This design was run with a modified .lib file in place of the original IHP SG13G2 PDK's. Gate delays, capacitances and power were changed (see the excerpt below), so these are not the results of the original IHP SG13G2. The PDK's .lef, .gds and wire RC files are unchanged.

--- src/rtl/counter_sequencer.sv ---
// Command-side controller for the lab's 0..12 saturating up/down counter.
// Loads a start value, sweeps up and down between the rails, and checks the returned count.
module counter_sequencer (
  input  logic       clk,
  input  logic       rst,
  input  logic       start,
  input  logic       pause,
  input  logic [3:0] start_val,
  input  logic [3:0] sweeps,
  input  logic [3:0] cnt_in,
  output logic       en,
  output logic       dir,
  output logic       load,
  output logic [5:0] data,
  output logic       busy,
  output logic       done,
  output logic       err,
  output logic [3:0] sweep_cnt
);

  localparam logic [3:0] CEIL = 4'd12;

  typedef enum logic [2:0] {S_IDLE, S_LOAD, S_UP, S_DOWN, S_DONE} state_t;

  state_t     state, state_nxt;
  logic [3:0] v, sw_lat, expv, exp_nxt;
  logic [4:0] sc_inc;
  logic       stepping, cmd, hit, last;

  assign stepping = (state == S_UP) || (state == S_DOWN);
  assign cmd      = (state == S_LOAD) || (stepping && !pause);
  assign sc_inc   = {1'b0, sweep_cnt} + 5'd1;
  assign last     = (sc_inc == {1'b0, sw_lat});

  always_comb begin
    exp_nxt = expv;
    case (state)
      S_LOAD:  exp_nxt = v;
      S_UP:    exp_nxt = expv + 4'd1;
      S_DOWN:  exp_nxt = expv - 4'd1;
      default: exp_nxt = expv;
    endcase
  end

  // A reversal is the step that lands on a rail in the current sweep direction.
  assign hit = cmd && (((state == S_UP) && (exp_nxt == CEIL)) ||
                       ((state == S_DOWN) && (exp_nxt == 4'd0)));

  always_ff @(posedge clk or posedge rst) begin
    if (rst) state <= S_IDLE;
    else     state <= state_nxt;
  end

  always_comb begin
    state_nxt = state;
    case (state)
      S_IDLE: if (start) state_nxt = S_LOAD;
      S_LOAD: begin
        if (sw_lat == 4'd0)  state_nxt = S_DONE;
        else if (v == CEIL)  state_nxt = S_DOWN;
        else                 state_nxt = S_UP;
      end
      S_UP:   if (hit) state_nxt = last ? S_DONE : S_DOWN;
      S_DOWN: if (hit) state_nxt = last ? S_DONE : S_UP;
      S_DONE: state_nxt = S_IDLE;
      default: state_nxt = S_IDLE;
    endcase
  end

  always_comb begin
    en   = 1'b0;
    dir  = 1'b1;
    load = 1'b0;
    data = 6'd0;
    busy = 1'b0;
    done = 1'b0;
    case (state)
      S_LOAD: begin
        en   = 1'b1;
        load = 1'b1;
        data = {2'b00, v};
        busy = 1'b1;
      end
      S_UP: begin
        en   = !pause;
        busy = 1'b1;
      end
      S_DOWN: begin
        en   = !pause;
        dir  = 1'b0;
        busy = 1'b1;
      end
      S_DONE:  done = 1'b1;
      default: ;
    endcase
  end

  // Run datapath: latched run parameters, expected count, reversal count, sticky error.
  always_ff @(posedge clk or posedge rst) begin
    if (rst) begin
      v         <= 4'd0;
      sw_lat    <= 4'd0;
      expv      <= 4'd0;
      sweep_cnt <= 4'd0;
      err       <= 1'b0;
    end else begin
      if ((state == S_IDLE) && start) begin
        v         <= (start_val > CEIL) ? CEIL : start_val;
        sw_lat    <= sweeps;
        sweep_cnt <= 4'd0;
        err       <= 1'b0;
      end
      if (cmd) begin
        expv <= exp_nxt;
        if (cnt_in != exp_nxt) err <= 1'b1;
      end
      if (hit && (sweep_cnt != 4'hF)) sweep_cnt <= sweep_cnt + 4'd1;
    end
  end

endmodule

--- config.mk ---
export PLATFORM = ihp-sg13g2
export DESIGN_NAME = counter_sequencer
export DESIGN_NICKNAME = d
export VERILOG_FILES = /design/src/rtl/counter_sequencer.sv
export SDC_FILE = /design/constraint.sdc
export NUM_CORES = 1
export LEC_CHECK = 0
export BUFFER_PORTS_ARGS = -buffer_cell sg13g2_buf_2
export CAP_MARGIN = 20
export CELL_PAD_IN_SITES_DETAIL_PLACEMENT = 0
export CELL_PAD_IN_SITES_GLOBAL_PLACEMENT = 1
export CORE_MARGIN = 35
export CORE_UTILIZATION = 44
export CTS_BUF_LIST = sg13g2_buf_8
export DETAILED_ROUTE_END_ITERATION = 16
export LIB_FILES = /design/modified/sg13g2_stdcell_typ_1p20V_25C.lib
export PLACE_DENSITY_LB_ADDON = 0.1
export SLEW_MARGIN = 20
export SYNTH_ARGS = -nofsm -noshare
export SYNTH_HDL_FRONTEND = slang
export SYNTH_SLANG_ARGS = --single-unit
--- constraint.sdc ---
create_clock -name clk -period 2.26 [get_ports clk]
set_input_delay 0.226 -clock clk [delete_from_list [all_inputs] [get_ports clk]]
set_output_delay 0.226 -clock clk [all_outputs]
set_load 0.05 [all_outputs]
--- ihp-sg13g2_excerpts/config.mk ---
# Some lines of ihp-sg13g2/config.mk
# The design's config.mk overrides what is set with ?=.
export DONT_USE_CELLS += \
sg13g2_lgcp_1 \
sg13g2_sighold \
sg13g2_slgcp_1 \
sg13g2_dfrbp_2
export MIN_ROUTING_LAYER    ?= Metal2
export MAX_ROUTING_LAYER    ?= Metal5
--- ihp-sg13g2_excerpts/tech.lef ---
# Some lines of ihp-sg13g2/lef/sg13g2_tech.lef
LAYER Metal1
  TYPE ROUTING ;
  DIRECTION HORIZONTAL ;
  PITCH 0.42 ;
  WIDTH 0.16 ;
END Metal1
LAYER Metal2
  TYPE ROUTING ;
  DIRECTION VERTICAL ;
  PITCH 0.48 ;
  WIDTH 0.20 ;
END Metal2
LAYER Metal3
  TYPE ROUTING ;
  DIRECTION HORIZONTAL ;
  PITCH 0.42 ;
  WIDTH 0.20 ;
END Metal3
LAYER Metal4
  TYPE ROUTING ;
  DIRECTION VERTICAL ;
  PITCH 0.48 ;
  WIDTH 0.20 ;
END Metal4
LAYER Metal5
  TYPE ROUTING ;
  DIRECTION HORIZONTAL ;
  PITCH 0.42 ;
  WIDTH 0.20 ;
END Metal5
# Some lines of ihp-sg13g2/lef/sg13g2_stdcell.lef
SITE CoreSite
  CLASS CORE ;
  SIZE 0.48 BY 3.78 ;
END CoreSite
--- ihp-sg13g2_excerpts/setRC.tcl ---
# Some lines of ihp-sg13g2/setRC.tcl
# kohm/um and pF/um, for estimates until the routed wires are extracted.
set_layer_rc -layer Metal2 -resistance 2.53519E-03 -capacitance 1.69121E-04
set_layer_rc -layer Metal3 -resistance 1.54329E-03 -capacitance 1.82832E-04
set_layer_rc -layer Metal4 -resistance 6.31424E-04 -capacitance 1.66454E-04
set_layer_rc -layer Metal5 -resistance 6.84051E-04 -capacitance 8.57431E-05
set_wire_rc -signal -resistance 2.07259E-03 -capacitance 1.73072E-04
set_wire_rc -clock -resistance 2.48603E-03 -capacitance 1.44812E-04
--- ihp-sg13g2_excerpts/modified/cells.lib ---
/* Modified .lib (not the original IHP SG13G2 values) */
/* An excerpt, not the whole library; the values are the modified ones that the flow read. It holds,
   for a selection of cell families, the type with the most instances after synthesis of run 1. It
   also covers part of the worst setup path after layout of run 1. Some of that path's arcs have
   their delay table, with only the index points near the path's slews and loads. Of an arc's
   conditions, only those that set its delay on the path are kept. The other tables are samples, cut
   to their first index points. Other cells, attributes and tables are omitted. */
/* /design/modified/sg13g2_stdcell_typ_1p20V_25C.lib (modified) */
library (sg13g2_stdcell_typ_1p20V_25C) {
  delay_model : table_lookup;
  capacitive_load_unit (1,pf);
  leakage_power_unit : "1pW";
  time_unit : "1ns";
  voltage_unit : "1V";
  input_threshold_pct_fall : 50;
  input_threshold_pct_rise : 50;
  nom_voltage : 1.2;
  output_threshold_pct_fall : 50;
  output_threshold_pct_rise : 50;
  slew_lower_threshold_pct_fall : 20;
  slew_lower_threshold_pct_rise : 20;
  slew_upper_threshold_pct_fall : 80;
  slew_upper_threshold_pct_rise : 80;
  power_lut_template (POWER_7x7ds1) {
    variable_1 : input_transition_time;
    variable_2 : total_output_net_capacitance;
  }
  lu_table_template (TIMING_DELAY_7x7ds1) {
    variable_1 : input_net_transition;
    variable_2 : total_output_net_capacitance;
  }
  power_lut_template (passive_POWER_7x1ds1) {
    variable_1 : input_transition_time;
  }
  cell (sg13g2_a21o_1) {
    area : 12.7008;
    pin (X) {
      direction : "output";
      function : "((A1*A2)+B1)";
      timing () {
        related_pin : "A2";
        timing_sense : positive_unate;
        timing_type : combinational;
        when : "!B1";
        cell_fall (TIMING_DELAY_7x7ds1) {
          index_1 ("0.0186, 0.0966, 0.174");
          index_2 ("0.001, 0.0234");
          values ( \
            "0.124686, 0.204641", \
            "0.163437, 0.244208", \
            "0.190406, 0.272883" \
          );
        }
      }
    }
    pin (A1) {
      direction : "input";
      capacitance : 0.00290781;
    }
    pin (A2) {
      direction : "input";
      capacitance : 0.00300385;
    }
    pin (B1) {
      direction : "input";
      capacitance : 0.00281584;
    }
  }
  cell (sg13g2_a21oi_1) {
    area : 9.072;
    cell_leakage_power : 131.649;
    pin (Y) {
      direction : "output";
      function : "!((A1*A2)+B1)";
    }
    pin (A1) {
      direction : "input";
      capacitance : 0.00322489;
    }
    pin (A2) {
      direction : "input";
      capacitance : 0.00326295;
    }
    pin (B1) {
      direction : "input";
      capacitance : 0.00307977;
    }
  }
  cell (sg13g2_and2_1) {
    area : 9.072;
    cell_leakage_power : 82.566;
    pin (X) {
      direction : "output";
      function : "(A*B)";
      timing () {
        related_pin : "A";
        timing_sense : positive_unate;
        timing_type : combinational;
        cell_rise (TIMING_DELAY_7x7ds1) {
          index_1 ("0.0186, 0.0966, 0.174");
          index_2 ("0.001, 0.0234, 0.039");
          values ( \
            "0.0656345, 0.133731, 0.176997", \
            "0.0975023, 0.166563, 0.209753", \
            "0.118415, 0.188293, 0.231708" \
          );
        }
      }
    }
    pin (A) {
      direction : "input";
      capacitance : 0.00264426;
    }
    pin (B) {
      direction : "input";
      capacitance : 0.00263756;
    }
  }
  cell (sg13g2_buf_1) {
    area : 7.2576;
    cell_leakage_power : 125.761;
    pin (X) {
      direction : "output";
      function : "A";
    }
    pin (A) {
      direction : "input";
      capacitance : 0.00185598;
    }
  }
  cell (sg13g2_buf_2) {
    area : 9.072;
    pin (X) {
      direction : "output";
      function : "A";
      timing () {
        related_pin : "A";
        timing_sense : positive_unate;
        timing_type : combinational;
        cell_rise (TIMING_DELAY_7x7ds1) {
          index_1 ("0.0966, 0.174, 0.3294");
          index_2 ("0.001, 0.0468");
          values ( \
            "0.139328, 0.245437", \
            "0.175422, 0.283739", \
            "0.22766, 0.342278" \
          );
        }
      }
    }
    pin (A) {
      direction : "input";
      capacitance : 0.00214779;
    }
  }
  cell (sg13g2_dfrbpq_1) {
    area : 48.9888;
    cell_leakage_power : 357.361;
    pin (Q) {
      direction : "output";
      function : "IQ";
      timing () {
        related_pin : "CLK";
        timing_sense : non_unate;
        timing_type : rising_edge;
        cell_rise (TIMING_DELAY_7x7ds1) {
          index_1 ("0.0186, 0.0966");
          index_2 ("0.0234, 0.039, 0.0648");
          values ( \
            "0.316825, 0.378767, 0.481541", \
            "0.371374, 0.433482, 0.535744" \
          );
        }
      }
    }
    pin (CLK) {
      direction : "input";
      capacitance : 0.00204956;
      internal_power () {
        rise_power (passive_POWER_7x1ds1) {
          index_1 ("0.0186, 0.0966");
          values ( \
            "0.0125934, 0.012153" \
          );
        }
      }
    }
    pin (D) {
      direction : "input";
      capacitance : 0.00105052;
    }
    pin (RESET_B) {
      direction : "input";
      capacitance : 0.00376413;
    }
    ff (IQ,IQN) {
      clear : "RESET_B'";
      clocked_on : "CLK";
      next_state : "D";
    }
  }
  cell (sg13g2_inv_1) {
    area : 5.4432;
    cell_leakage_power : 48.5125;
    pin (Y) {
      direction : "output";
      function : "!(A)";
      timing () {
        related_pin : "A";
        timing_sense : negative_unate;
        timing_type : combinational;
        cell_rise (TIMING_DELAY_7x7ds1) {
          index_1 ("0.0186, 0.0966, 0.174");
          index_2 ("0.001, 0.0234");
          values ( \
            "0.0355769, 0.146872", \
            "0.0689118, 0.220366", \
            "0.0855646, 0.278582" \
          );
        }
      }
    }
    pin (A) {
      direction : "input";
      capacitance : 0.00223661;
    }
  }
  cell (sg13g2_mux2_1) {
    area : 18.144;
    cell_leakage_power : 209.388;
    pin (X) {
      direction : "output";
      function : "(!S*A0)+(S*A1)";
      internal_power () {
        related_pin : "S";
        rise_power (POWER_7x7ds1) {
          index_1 ("0.0186, 0.0966, 0.174");
          index_2 ("0.001, 0.0234, 0.039");
          values ( \
            "0.0127075, 0.0132403, 0.0132788", \
            "0.0125796, 0.0130854, 0.0131672", \
            "0.0125359, 0.0129426, 0.0130289" \
          );
        }
      }
    }
    pin (A0) {
      direction : "input";
      capacitance : 0.00286397;
    }
    pin (A1) {
      direction : "input";
      capacitance : 0.00297115;
    }
    pin (S) {
      direction : "input";
      capacitance : 0.00520182;
    }
  }
  cell (sg13g2_mux2_2) {
    area : 19.9584;
    pin (X) {
      direction : "output";
      function : "(!S*A0)+(S*A1)";
      timing () {
        related_pin : "S";
        timing_sense : positive_unate;
        timing_type : combinational;
        when : "(!A0 * A1)";
        cell_fall (TIMING_DELAY_7x7ds1) {
          index_1 ("0.0186, 0.0966, 0.174");
          index_2 ("0.001, 0.0468");
          values ( \
            "0.177222, 0.285094", \
            "0.220269, 0.328133", \
            "0.253425, 0.362731" \
          );
        }
      }
    }
    pin (A0) {
      direction : "input";
      capacitance : 0.00285524;
    }
    pin (A1) {
      direction : "input";
      capacitance : 0.00296153;
    }
    pin (S) {
      direction : "input";
      capacitance : 0.00519345;
    }
  }
  cell (sg13g2_nand2_1) {
    area : 7.2576;
    cell_leakage_power : 50.3723;
    pin (Y) {
      direction : "output";
      function : "!(A*B)";
    }
    pin (A) {
      direction : "input";
      capacitance : 0.00216445;
    }
    pin (B) {
      direction : "input";
      capacitance : 0.00223359;
    }
  }
  cell (sg13g2_nand2b_2) {
    area : 14.5152;
    pin (Y) {
      direction : "output";
      function : "!(!A_N*B)";
      timing () {
        related_pin : "A_N";
        timing_sense : positive_unate;
        timing_type : combinational;
        cell_fall (TIMING_DELAY_7x7ds1) {
          index_1 ("0.0186, 0.0966");
          index_2 ("0.001, 0.0468");
          values ( \
            "0.0791608, 0.176939", \
            "0.115044, 0.213033" \
          );
        }
      }
    }
    pin (A_N) {
      direction : "input";
      capacitance : 0.00164976;
    }
    pin (B) {
      direction : "input";
      capacitance : 0.00421174;
    }
  }
  cell (sg13g2_nor2_1) {
    area : 7.2576;
    cell_leakage_power : 87.0697;
    pin (Y) {
      direction : "output";
      function : "!(A+B)";
    }
    pin (A) {
      direction : "input";
      capacitance : 0.00240214;
    }
    pin (B) {
      direction : "input";
      capacitance : 0.00230606;
    }
  }
  cell (sg13g2_nor2b_1) {
    area : 9.072;
    pin (Y) {
      direction : "output";
      function : "!(A+!B_N)";
      timing () {
        related_pin : "B_N";
        timing_sense : positive_unate;
        timing_type : combinational;
        cell_rise (TIMING_DELAY_7x7ds1) {
          index_1 ("0.0966, 0.174");
          index_2 ("0.001, 0.0234, 0.039");
          values ( \
            "0.129678, 0.291492, 0.402279", \
            "0.156196, 0.318233, 0.42898" \
          );
        }
      }
    }
    pin (A) {
      direction : "input";
      capacitance : 0.00230955;
    }
    pin (B_N) {
      direction : "input";
      capacitance : 0.00179008;
    }
  }
  cell (sg13g2_o21ai_1) {
    area : 9.072;
    cell_leakage_power : 69.652;
    pin (Y) {
      direction : "output";
      function : "!((A1+A2)*B1)";
      timing () {
        related_pin : "A2";
        timing_sense : negative_unate;
        timing_type : combinational;
        cell_fall (TIMING_DELAY_7x7ds1) {
          index_1 ("0.0186, 0.0966, 0.174");
          index_2 ("0.001, 0.0234");
          values ( \
            "0.0613429, 0.20853", \
            "0.0976023, 0.263236", \
            "0.117423, 0.308337" \
          );
        }
      }
      internal_power () {
        related_pin : "B1";
        rise_power (POWER_7x7ds1) {
          index_1 ("0.0186, 0.0966");
          index_2 ("0.001, 0.0234, 0.039");
          values ( \
            "0.00170888, 0.00222709, 0.0022194", \
            "0.00155412, 0.00198893, 0.00202825" \
          );
        }
      }
    }
    pin (A1) {
      direction : "input";
      capacitance : 0.00286582;
    }
    pin (A2) {
      direction : "input";
      capacitance : 0.00283951;
    }
    pin (B1) {
      direction : "input";
      capacitance : 0.00272819;
    }
  }
  cell (sg13g2_or2_1) {
    area : 9.072;
    cell_leakage_power : 94.2139;
    pin (X) {
      direction : "output";
      function : "(A+B)";
      timing () {
        related_pin : "A";
        timing_sense : positive_unate;
        timing_type : combinational;
        cell_rise (TIMING_DELAY_7x7ds1) {
          index_1 ("0.0186, 0.0966");
          index_2 ("0.001, 0.0234, 0.039");
          values ( \
            "0.0789134, 0.171277, 0.232084", \
            "0.130943, 0.224039, 0.28492" \
          );
        }
      }
    }
    pin (A) {
      direction : "input";
      capacitance : 0.00180219;
    }
    pin (B) {
      direction : "input";
      capacitance : 0.0016769;
    }
  }
  cell (sg13g2_tielo) {
    area : 7.2576;
    cell_leakage_power : 41.0721;
    pin (L_LO) {
      direction : "output";
      function : "0";
    }
  }
  cell (sg13g2_xnor2_1) {
    area : 14.5152;
    cell_leakage_power : 206.453;
    pin (Y) {
      direction : "output";
      function : "!(A^B)";
      timing () {
        related_pin : "A";
        timing_sense : non_unate;
        timing_type : combinational;
        cell_rise (TIMING_DELAY_7x7ds1) {
          index_1 ("0.0186, 0.0966, 0.174");
          index_2 ("0.001, 0.0234, 0.039");
          values ( \
            "0.0598357, 0.205057, 0.303982", \
            "0.0901316, 0.240441, 0.339767", \
            "0.108952, 0.271004, 0.371187" \
          );
        }
      }
    }
    pin (A) {
      direction : "input";
      capacitance : 0.00573423;
    }
    pin (B) {
      direction : "input";
      capacitance : 0.00519008;
    }
  }
}
# results with the modified .lib
Cells and area after synthesis of run 1, for the excerpt's cell types
cells by type
  library cell      number  area of all instances (µm²)
  dfrbpq_1          20      979.8
  o21ai_1           20      181.4
  nand2_1           20      145.2
  and2_1            14      127.0
  inv_1             12      65.3
  mux2_1            10      181.4
  nor2_1            9       65.3
  buf_1             8       58.1
  xnor2_1           6       87.1
  a21oi_1           6       54.4
  mux2_2            3       59.9
  a21o_1            3       38.1
  or2_1             3       27.2
  buf_2             2       18.1
  nand2b_2          1       14.5
  nor2b_1           1       9.1
  tielo             1       7.3
  other types (16)  36      415.4
  total             175     2,534.6

Worst setup path after layout of run 1, arc by arc
Loads are pin plus wire capacitance. Wire resistance can move a delay away from a plain table lookup.

start of the path
  kind = register -> register
  launch clock arrival = 0.2058 ns

arc by arc
  library cell  pins      edge in and out  wire delay to the input (ns)  input transition (ns)  fanout  load (pF)  cell delay (ns)
  dfrbpq_1      CLK to Q  rise to rise     0.0000                        0.0336                 8       0.0353     0.3744
  buf_2         A to X    rise to rise     0.0006                        0.2123                 8       0.0250     0.2457
  nor2b_1       B_N to Y  rise to rise     0.0003                        0.0975                 1       0.0039     0.1510
  o21ai_1       A2 to Y   rise to fall     0.0000                        0.0902                 1       0.0068     0.1369
  a21o_1        A2 to X   fall to fall     0.0001                        0.1230                 1       0.0042     0.1842
  mux2_2        A0 to X   fall to fall     0.0000                        0.0388                 2       0.0122     0.2021
  mux2_2        S to X    fall to fall     0.0001                        0.0671                 7       0.0242     0.2585
  nand2b_2      A_N to Y  fall to fall     0.0003                        0.0932                 5       0.0177     0.1492
  o21ai_1       A1 to Y   fall to rise     0.0002                        0.1020                 1       0.0024     0.1664

end of the path
  arrival time = 2.0757 ns
  data required time = 2.2685 ns
  path slack = 0.1928 ns

# results with the modified .lib
==> key figures, run 1 <==
Logic synthesis
  • Synth Area per Inst: 14.5 sq um
  • Post-synth cell types: 33
  • Synthesized cell area: 2530 sq um
  • Synthesized flop and latch total: 20
  • Ys Warns: 1
  • Syn Inst Count: 175
  • Post-synthesis sequential area ratio: 0.387
  • Top_reg_cell synth: dfrbpq_1

Routing
  • DRT Metal2 WL: roughly 2.8 mm
  • DRC viols: 0
  • DR vias: 1,239
  • Routed Wire Length: 5.45 mm
  • Routed WL per cell: 26.1 um
  • Initial DRC count: 49
  • Routed wl Metal3: around 2.6 mm
  • DR WL Metal4: 71 um
  • Drt via density: 5.93
  • DRT Pass-1 Iters: 4
  • DRT antenna net count: 0

Min path
  • Hold/Removal Path Class: in -> reg

Pwr
  • Sequential Power Share: 0.413
  • Sw frac: 0.296
  • Leak pwr: 128 nW
  • Power Dens Cells: roughly 740 nW/um^2
  • Logic pwr share: 0.433
  • Int Power: 1.52 mW
  • Switch Pwr: 0.636 mW
  • Clk pwr share: 0.154
  • Pwr Total: ~2.2 mW
  • VDD IR-drop max: 6.69 mV

Global routing
  • Initial antenna violation count: 0
  • Global-route usage over all layers: 0.0352
  • Pin count of the biggest net entering global routing: 9
  • Vias in the first global route: 1,351
  • Grt total ovfl: 0
  • First-pass GRT wire length: 8.53 mm

Setup path
  • Critical Path AT: approximately 2.1 ns
  • Worst Setup Start Kind: register
  • Largest fanout on the critical path: 8
  • Required @ worst endpoint: 2.27 ns
  • CP Capture Type: register
  • Crit path kind: reg -> reg

Floorplan
  • IO Pins: 32
  • Row Count: 19
  • Chip Height: 146 um
  • Starting density of the core: 0.465
  • Die width: 146 um
  • CORE AREA: 5450 sq um
  • # Taps: 0
  • Die area: 21,300 sq um

Timing
  • Setup TNS: 0 ns
  • Slew Viols, Final: 0
  • RSZ-0062 raised after global routing: false
  • Final worst path period need: 2.07 ns
  • Clock Skews: 0.00478 ns
  • Max Freq: 484 MHz
  • Final Hold Viols: 0
  • Max-fanout violation count: 0
  • Part of the cycle the worst path needs: 0.915
  • Worst Tran Pin Value: 0.393 ns
  • Final setup viols: 0
  • Slew headroom: 0.843

Clocking
  • CTS Root Cell: buf_8
  • Clk Latency, worst-skew pair: 0.21 ns
  • CTS buffer count: 5
  • Bufs on Longest Clock Path: 2
  • Depth of the CTS H-tree: 2
  • CTS tree: done
  • Clk sink count: 20
  • Cts hold-fix bufs: 0
  • Setup Buffers After CTS: 0
  • Number of gates resized after cts: 0
  • Reg clk slew, reported paths: 0.04 ns

Place
  • PortBufs: 29
  • DP Area: around 2800 sq um
  • DP Wirelength: 4.52 mm
  • GPL Wtd Cong: 0.508

Layout
  • Post-layout util: 0.532
  • Share of cells above drive strength 1: 0.206
  • Area taken by flip-flops and latches: 980 sq um
  • Diodes inserted: 0
  • Final-layout fill cell count: 334
  • Final Cell Area: 2900 sq um
  • Multi-input gate area: 1380 sq um
  • Final nets: approximately 230
  • Synth-to-layout area growth: 14.3%

Status
  • Outcome: finished, final reports clean

Job
  • Max Cap Viol: 0
## cells in the final DEF, fill, tap and decap left out
cell / count
nor2_2: 1
a21oi_1: 6
nand2b_2: 1
mux2_2: 3
a221oi_1: 2
nand2_2: 1
nor2b_2: 1
buf_1: 9
dfrbpq_1: 20
nand2b_1: 6
nor4_2: 1
and2_1: 14
and4_1: 1
mux2_1: 10
nor4_1: 3
buf_8: 5
nor3_1: 3
nand3_1: 5
a21o_1: 3
and3_1: 1
xor2_1: 2
buf_2: 30
nand3b_1: 2
inv_1: 12
xnor2_1: 6
nor2_1: 9
nand4_1: 3
nor2b_1: 1
o21ai_1: 20
tielo: 2
nand2_1: 20
a22oi_1: 3
or2_1: 3
## metrics by stage
| stage | hold slack, ns | worst slack [ns] | instances |
|---|---|---|---|
| detailed placement | 0.412 | 0.208 | 204 |
| floorplan | 0.368 | 0.257 | 176 |
| global route | 0.241 | 0.0250 | 209 |
| CTS | 0.243 | 0.191 | 209 |
| finish | 0.249 | 0.193 | 209 |
| global placement | 0.422 | 0.265 | 204 |
## synth_stat cells (2+ instances only)
| library cell | instances | area [sq um] |
|---|---|---|
| nand2b_1 | 6 | 54.4 |
| inv_1 | 12 | 65.3 |
| dfrbpq_1 | 20 | 980 |
| nand3_1 | 5 | 45.4 |
| nor2_1 | 9 | 65.3 |
| a21oi_1 | 6 | 54.4 |
| a21o_1 | 3 | 38.1 |
| nand4_1 | 3 | 32.7 |
| nor3_1 | 3 | 27.2 |
| mux2_2 | 3 | 59.9 |
| buf_1 | 8 | 58.1 |
| a22oi_1 | 3 | 32.5 |
| nor4_1 | 3 | 32.7 |
| nand3b_1 | 2 | 25.4 |
| o21ai_1 | 20 | 181 |
| a221oi_1 | 2 | 29.0 |
| and2_1 | 14 | 127 |
| mux2_1 | 10 | 181 |
| xnor2_1 | 6 | 87.1 |
| nand2_1 | 20 | 145 |
| buf_2 | 2 | 18.1 |
| xor2_1 | 2 | 29.0 |
| or2_1 | 3 | 27.2 |
## layout make-up
class	instances	area share
Multi-Input combinational cell	131	0.477
Sequential cell	20	0.338
Timing Repair Buffer	39	0.116
Clock buffer	5	0.0407
Inverter	12	0.0225
Tie cell	2	0.00501
## power groups by stage
| stage | clock, mW | sequential [mW] | combinational, mW |
|---|---|---|---|
| after floorplan | 0 | 0.905 | 0.701 |
| after global placement | 0 | 0.890 | 0.921 |
| after detailed placement | 0 | 0.896 | 0.932 |
| after CTS | 0.338 | 0.890 | 0.937 |
| after global routing | 0.351 | 0.907 | 1.01 |
| final | 0.332 | 0.888 | 0.931 |
## cells by family (layout without fill, tap and decap cells)
kind of cell,after synthesis,in the layout,share of synthesized area
AOI/OAI and AO/OA,34,34,0.132
muxes,13,13,0.0952
buffers and inverters,23,56,0.0651
DFF,20,20,0.387
and+or+nand+nor,76,76,0.272
other,1,2,0.00286
xor gates and xnor gates,8,8,0.0458
## critical path, stage by stage, from the launching register on
cell and delay [ns]:
dfrbpq_1 0.37, buf_2 0.25, nor2b_1 0.15, o21ai_1 0.14, a21o_1 0.18, mux2_2 0.20, mux2_2 0.26, nand2b_2 0.15
o21ai_1 0.17
## state kept, by name, indices dropped and copies added, names as in the netlist
register	cells
err	1
expv	4
state	3
sw_lat	4
sweep_cnt	4
v	4
## path summary, 6_finish.rpt
path                         startpoint      endpoint  slack [ns]  depth (start not counted)
max reg2reg                    state[0]  sweep_cnt[1]        0.19                          8
max                            state[0]  sweep_cnt[1]        0.19                          8
min                        start_val[0]          v[0]        0.25                          3
min in group asynchronous           rst     sw_lat[3]        0.50                          2
min reg2reg                        v[1]          v[1]        0.43                          2
max in group asynchronous           rst          v[2]        1.33                          3
## metal layers
metal,share of wire,global-route usage,vias to the layer above
Metal5,0,0,-
Metal4,0.013,0,0
Metal3,0.48,0.0633,23
Metal2,0.51,0.0791,541
Metal1,-,-,675
Note: power is estimated with default switching activity, not from simulation.
==> run 2, diff against run 1 <==
--- a/config.mk
+++ b/config.mk
@@ -10,8 +10,7 @@
 export CELL_PAD_IN_SITES_DETAIL_PLACEMENT = 0
 export CELL_PAD_IN_SITES_GLOBAL_PLACEMENT = 1
 export CORE_MARGIN = 35
-export CORE_UTILIZATION = 44
-export CTS_BUF_LIST = sg13g2_buf_8
+export CORE_UTILIZATION = 43
 export DETAILED_ROUTE_END_ITERATION = 16
 export LIB_FILES = /design/modified/sg13g2_stdcell_typ_1p20V_25C.lib
 export PLACE_DENSITY_LB_ADDON = 0.1
# results with the modified .lib
==> run 2 against run 1 <==
Against the previous run: count of clock-buffer cells in the layout did not move; worst setup slack got worse by 0.044 ns; final cell count rose by 2.4%; routed wire length rose by 1.1%; via count rose by 0.73%; largest cell class unchanged; utilization fell by 0.53 points; cell area fell by 0.38%.
==> key figures, run 2 (synthesis results as in run 1) <==
Layout
  • Share of cells above drive strength 1: 0.196
  • Multi-input gate area: 1380 sq um
  • Diodes inserted: 0
  • Commonest non-fill, non-tap cells in the layout: buf_2, nand2_1, o21ai_1, dfrbpq_1, buf_1
  • Area taken by flip-flops and latches: 980 sq um
  • Final nets: 232
  • Final-layout fill cell count: 351
  • Most common cell after layout, fill and taps aside: buf_2
  • Synth-to-layout area growth: 13.9%

Clocking
  • Cts hold-fix bufs: 0
  • CTS buffer count: 5
  • CTS Root Cell: buf_4
  • Clk sink count: 20
  • Reg clk slew, reported paths: roughly 0.060 ns
  • Depth of the CTS H-tree: 2
  • CTS tree: done
  • Number of gates resized after cts: 0
  • Clk Latency, worst-skew pair: 0.29 ns
  • Bufs on Longest Clock Path: 2
  • Setup Buffers After CTS: 0

Pwr
  • Int Power: around 1.4 mW
  • Logic pwr share: 0.467
  • Sequential Power Share: 0.436
  • Clk pwr share: 0.097
  • Power Dens Cells: around 700 nW/um^2
  • Sw frac: 0.314
  • Switch Pwr: between 0.6 and 0.7 mW
  • Leak pwr: 126 nW
  • Pwr Total: 2.03 mW
  • VDD IR-drop max: 6.71 mV

Place
  • GPL Wtd Cong: 0.504
  • DP Wirelength: 4.59 mm
  • PortBufs: 29

Routing
  • Routed WL per cell: 25.8 um
  • Initial DRC count: 82
  • Drt via density: 5.83
  • Routed wl Metal3: about 2.9 mm
  • Routed Wire Length: between 5 and 6 mm
  • DRT antenna net count: 0
  • Top Metal Used: Metal4
  • DR WL Metal4: 34 um
  • DRT Metal2 WL: 2.62 mm
  • DRT Pass-1 Iters: 4
  • DRC viols: 0
  • DR vias: 1,248

Floorplan
  • Die width: 147 um
  • # Taps: 0
  • Starting density of the core: 0.462
  • CORE AREA: around 5500 sq um
  • Die area: 21,500 sq um
  • IO Pins: 32
  • Row Count: 19
  • Chip Height: 147 um

Timing
  • Setup TNS: 0 ns
  • Final Hold Viols: 0
  • Clock Skews: between 0.01 and 0.015 ns
  • Part of the cycle the worst path needs: 0.934
  • Final setup viols: 0
  • Worst Tran Pin Value: 0.353 ns
  • Max-fanout violation count: 0
  • RSZ-0062 raised after global routing: false
  • Final worst path period need: 2.11 ns
  • Slew headroom: 0.859
  • Slew Viols, Final: 0
  • Max Freq: 474 MHz

Global routing
  • Initial antenna violation count: 0
  • Grt total ovfl: 0
  • First-pass GRT wire length: 8.60 mm
  • Global-route usage over all layers: 0.0350
  • Pin count of the biggest net entering global routing: 9
  • Vias in the first global route: 1,344

Setup path
  • Slowest CP cell: dfrbpq_1
  • Worst r2r src: state[0]
  • Top cell by count, worst path: mux2_2
  • R2r worst-path depth: 7
  • CP Capture Type: register
  • Required @ worst endpoint: 2.35 ns
  • Critical-path cell list: buf_1 -> nand2_2 -> mux2_2 -> mux2_2 -> mux2_2 -> nand2b_2 -> o21ai_1
  • Reg2reg end: sweep_cnt[2]
  • Worst Setup Start Kind: register
  • R2r setup slk: between 0.1 and 0.15 ns
  • CP peak stage delay: 0.36 ns
  • Crit path kind: reg -> reg
  • Largest fanout on the critical path: 8
  • Critical Path AT: 2.20 ns

Status
  • Outcome: finished, final reports clean

Min path
  • Worst hold start: start_val[1]
  • Hold Path Sink: v[1]
  • WHS Path Cells: 3
  • Hold/Removal Path Class: in -> reg

Job
  • Max Cap Viol: 0
run 2: critical path, delay by kind of cell (launching register included):
family / cells / cell delay, ns
muxes: 3 / 0.81
DFF: 1 / 0.36
AOI/OAI and AO/OA: 1 / 0.18
buffers and inverters: 1 / 0.28
and+or+nand+nor: 2 / 0.26
run 2: metal layers:
| layer | track usage | vias to the layer above |
|---|---|---|
| Metal1 | - | 682 |
| Metal2 | 0.0725 | 554 |
| Metal3 | 0.0677 | 12 |
| Metal4 | 0 | 0 |
| Metal5 | 0 | - |
run 2: metrics by stage:
step	worst slack, ns	hold slack (ns)	util	instances	instance area (sq um)
after floorplan	0.257	0.368	-	176	2540
after global placement	0.224	0.404	0.513	209	2810
after detailed placement	0.199	0.409	0.513	209	2810
after CTS	0.154	0.152	0.527	214	2890
after global routing	0.0276	0.156	0.527	214	2890
final	0.148	0.165	0.527	214	2890
run 2: cell type report:
type                    count  share of cell area
repair buffers             44               0.129
inverters                  12              0.0226
tie cells                   2             0.00503
clock buffers               5              0.0251
multi-input cells         131               0.479
flip-flops and latches     20               0.339
run 2: power by group through the flow:
| stage | Combinational (mW) | Sequential (mW) | Clock (mW) |
|---|---|---|---|
| finish | 0.948 | 0.884 | 0.196 |
| global route | 1.03 | 0.903 | 0.216 |
| CTS | 0.950 | 0.884 | 0.202 |
| detailed placement | 0.946 | 0.894 | 0 |
| global placement | 0.934 | 0.890 | 0 |
| floorplan | 0.701 | 0.905 | 0 |
run 2: worst max-delay path by stage:
stage                  start            to  slack (ns)  cells after the start
floorplan           state[2]  sweep_cnt[3]        0.26                      9
global placement    state[1]  sweep_cnt[3]        0.22                      7
detailed placement  state[0]  sweep_cnt[2]        0.20                      7
CTS                 state[0]  sweep_cnt[2]        0.15                      7
global route        state[0]  sweep_cnt[2]        0.03                      8
finish              state[0]  sweep_cnt[2]        0.15                      7
==> run 3, diff against run 2 <==
--- a/config.mk
+++ b/config.mk
@@ -5,16 +5,17 @@
 export SDC_FILE = /design/constraint.sdc
 export NUM_CORES = 1
 export LEC_CHECK = 0
+export ABC_AREA = 1
 export BUFFER_PORTS_ARGS = -buffer_cell sg13g2_buf_2
 export CAP_MARGIN = 20
 export CELL_PAD_IN_SITES_DETAIL_PLACEMENT = 0
 export CELL_PAD_IN_SITES_GLOBAL_PLACEMENT = 1
 export CORE_MARGIN = 35
-export CORE_UTILIZATION = 43
+export CORE_UTILIZATION = 41
 export DETAILED_ROUTE_END_ITERATION = 16
 export LIB_FILES = /design/modified/sg13g2_stdcell_typ_1p20V_25C.lib
 export PLACE_DENSITY_LB_ADDON = 0.1
-export SLEW_MARGIN = 20
+export SLEW_MARGIN = 40
 export SYNTH_ARGS = -nofsm -noshare
 export SYNTH_HDL_FRONTEND = slang
 export SYNTH_SLANG_ARGS = --single-unit
# results with the modified .lib
==> run 3 against run 2 <==
Against the previous run: sequential share of layout area up 3.3 points; cell area down 8.9%; worst setup slack better by 0.17 ns; routed wire length down 10%; sequential power down 13%; critical endpoint is now en.
==> key figures, run 3 <==
Routing
  • DR vias: about 1,100
  • DRT antenna net count: 0
  • DRT Pass-1 Iters: 4
  • Initial DRC count: 39
  • Routed Wire Length: 4.96 mm
  • Drt via density: 5.53
  • DRC viols: 0
  • Routed WL per cell: 24.4 um

Setup path
  • CP Capture Type: output port
  • Largest fanout on the critical path: 8
  • Worst r2r src: state[0]
  • Crit path kind: reg -> out
  • Slowest CP cell: dfrbpq_1
  • WP buf/inv: 3
  • Crit path from: state[0]
  • Worst path top cell family by delay: buffers and inverters
  • Worst Setup Start Kind: register
  • Required @ worst endpoint: 2.03 ns
  • CP peak stage delay: 0.38 ns
  • Top cell by count, worst path: nor2_2
  • Critical Path AT: 1.72 ns
  • Critical-path cell list: nor2_2 -> nor2_2 -> inv_4 -> a21o_1 -> inv_1 -> buf_2

Logic synthesis
  • Count leader, synth: nand2_1
  • Synth top area cells: dfrbpq_1, nand2_1, nand3_1, inv_1, o21ai_1
  • Ys Warns: 1
  • Commonest cells in the synthesized netlist: nand2_1, dfrbpq_1, inv_1, nand3_1, o21ai_1
  • Simple-Gate Fraction of Synth Area: 0.346
  • Top_reg_cell synth: dfrbpq_1
  • Synthesized flop and latch total: 20
  • Post-synthesis compound-gate area fraction: 0.0587
  • Post-synth cell types: 25
  • Main combinational cell family by area after synthesis: simple AND/OR/NAND/NOR gates
  • Mux contribution to synthesized area: 0.0317
  • Syn Inst Count: 168
  • Synth top area share: 0.428
  • Synthesized cell area: 2290 sq um
  • XOR/XNOR share of the synthesized area: 0.0571
  • Post-synthesis sequential area ratio: 0.428
  • Synth Area per Inst: between 10 and 15 sq um
  • Cell taking the most area after synthesis: dfrbpq_1

Timing
  • Final worst path period need: 1.95 ns
  • Slew headroom: 0.890
  • Final Hold Viols: 0
  • Setup TNS: 0 ns
  • Slew Viols, Final: 0
  • Final worst-path setup slack: 0.314 ns
  • Max-fanout violation count: 0
  • Clock Skews: 0.00658 ns
  • Part of the cycle the worst path needs: 0.861
  • Max Freq: 514 MHz
  • Final setup viols: 0
  • Worst Tran Pin Value: about 0.28 ns
  • Worst Hold Slack: around 0.17 ns
  • RSZ-0062 raised after global routing: false

Layout
  • Final nets: 221
  • Most common cell after layout, fill and taps aside: nand2_1
  • Finished Layout Cells: 203
  • Synth-to-layout area growth: 15.0%
  • Diodes inserted: 0
  • Commonest non-fill, non-tap cells in the layout: nand2_1, buf_2, dfrbpq_1
  • Post-layout util: 0.492
  • Final-layout fill cell count: 356
  • Share of cells above drive strength 1: 0.227

Place
  • GPL Wtd Cong: 0.503
  • PortBufs: 29
  • DP Wirelength: approximately 4.3 mm
  • Dpl cells: 198
  • Setup WS pre-CTS: 0.642 ns

Global routing
  • Grt total ovfl: 0
  • Pin count of the biggest net entering global routing: 9
  • Global-route usage over all layers: 0.0325
  • Initial antenna violation count: 0
  • Vias in the first global route: 1,207
  • First-pass GRT wire length: 7.65 mm

Min path
  • Worst hold start: start_val[0]
  • Hold/Removal Path Class: in -> reg

Floorplan
  • Starting density of the core: 0.428
  • Die width: between 100 and 150 um
  • Chip Height: 145 um
  • # Taps: 0
  • IO Pins: 32
  • Row Count: 19
  • Die area: 20,900 sq um
  • CORE AREA: 5340 sq um

Clocking
  • CTS tree: done
  • Bufs on Longest Clock Path: 2
  • Clk Latency, worst-skew pair: ~0.28 ns
  • Reg clk slew, reported paths: 0.06 ns
  • CTS buffer count: 5
  • Depth of the CTS H-tree: 2
  • CTS Root Cell: buf_4
  • Clk sink count: 20
  • Setup Buffers After CTS: 0
  • Number of gates resized after cts: 0
  • Cts hold-fix bufs: 0

Pwr
  • VDD IR-drop max: 5.34 mV
  • Power Dens Cells: around 550 nW/um^2
  • Leak pwr: around 130 nW

Status
  • Outcome: finished, final reports clean

Job
  • Max Cap Viol: 0
-- run 3: path summary, 6_finish.rpt --
kind / endpoint / slack (ns) / cells after the start
setup / recovery: en / 0.31 / 6
hold / removal: v[0] / 0.17 / 3
setup reg to reg: sweep_cnt[3] / 0.61 / 10
hold reg to reg: err / 0.39 / 2
max in group asynchronous: sweep_cnt[0] / 1.40 / 3
min in group asynchronous: v[0] / 0.47 / 2
-- run 3: routing by layer --
metal   global-route usage  routed length, um  share of wire
Metal3              0.0510               2160           0.43
Metal4                   0                 15         0.0030
Metal2              0.0822               2790           0.56
Metal5                   0                  0              0
-- run 3: kinds of logic (layout without fill, tap and decap cells) --
logic type	Yosys count	in the layout
AOI/OAI and AO/OA	14	14
xor gates and xnor gates	9	9
buffers and inverters	27	61
DFF	20	20
muxes	4	4
other	1	2
and+or+nand+nor	93	93
-- run 3: layout make-up --
class | instances | area (sq um) | area share
multi-input combinational | 120 | 1130 | 0.429
sequential | 20 | 980 | 0.372
timing repair buffer | 32 | 285 | 0.108
inverter | 24 | 151 | 0.0572
clock buffer | 5 | 72.6 | 0.0276
tie | 2 | 14.5 | 0.00552
-- run 3: report_power, final --
group | switching, mW | internal, mW
clock network | 0.0636 | 0.127
registers | 0.0622 | 0.708
logic | 0.262 | 0.218
total | 0.388 | 1.05
-- run 3: worst register-to-register path, delay by kind of cell (launching register included) --
kind                   cells  stage delay, ns
buffers and inverters      2            0.12
AND/OR/NAND/NOR            7            0.79
flip-flops                 1            0.38
AO/OA/AOI/OAI              1            0.17
-- run 3: through the flow --
stage          instance area, sq um  total power, mW
2_1_floorplan                  2300             1.12
3_3_place_gp                   2560             1.26
3_5_place_dp                   2560             1.26
4_1_cts                        2630             1.45
5_1_grt                        2630             1.53
6_report                       2630             1.44
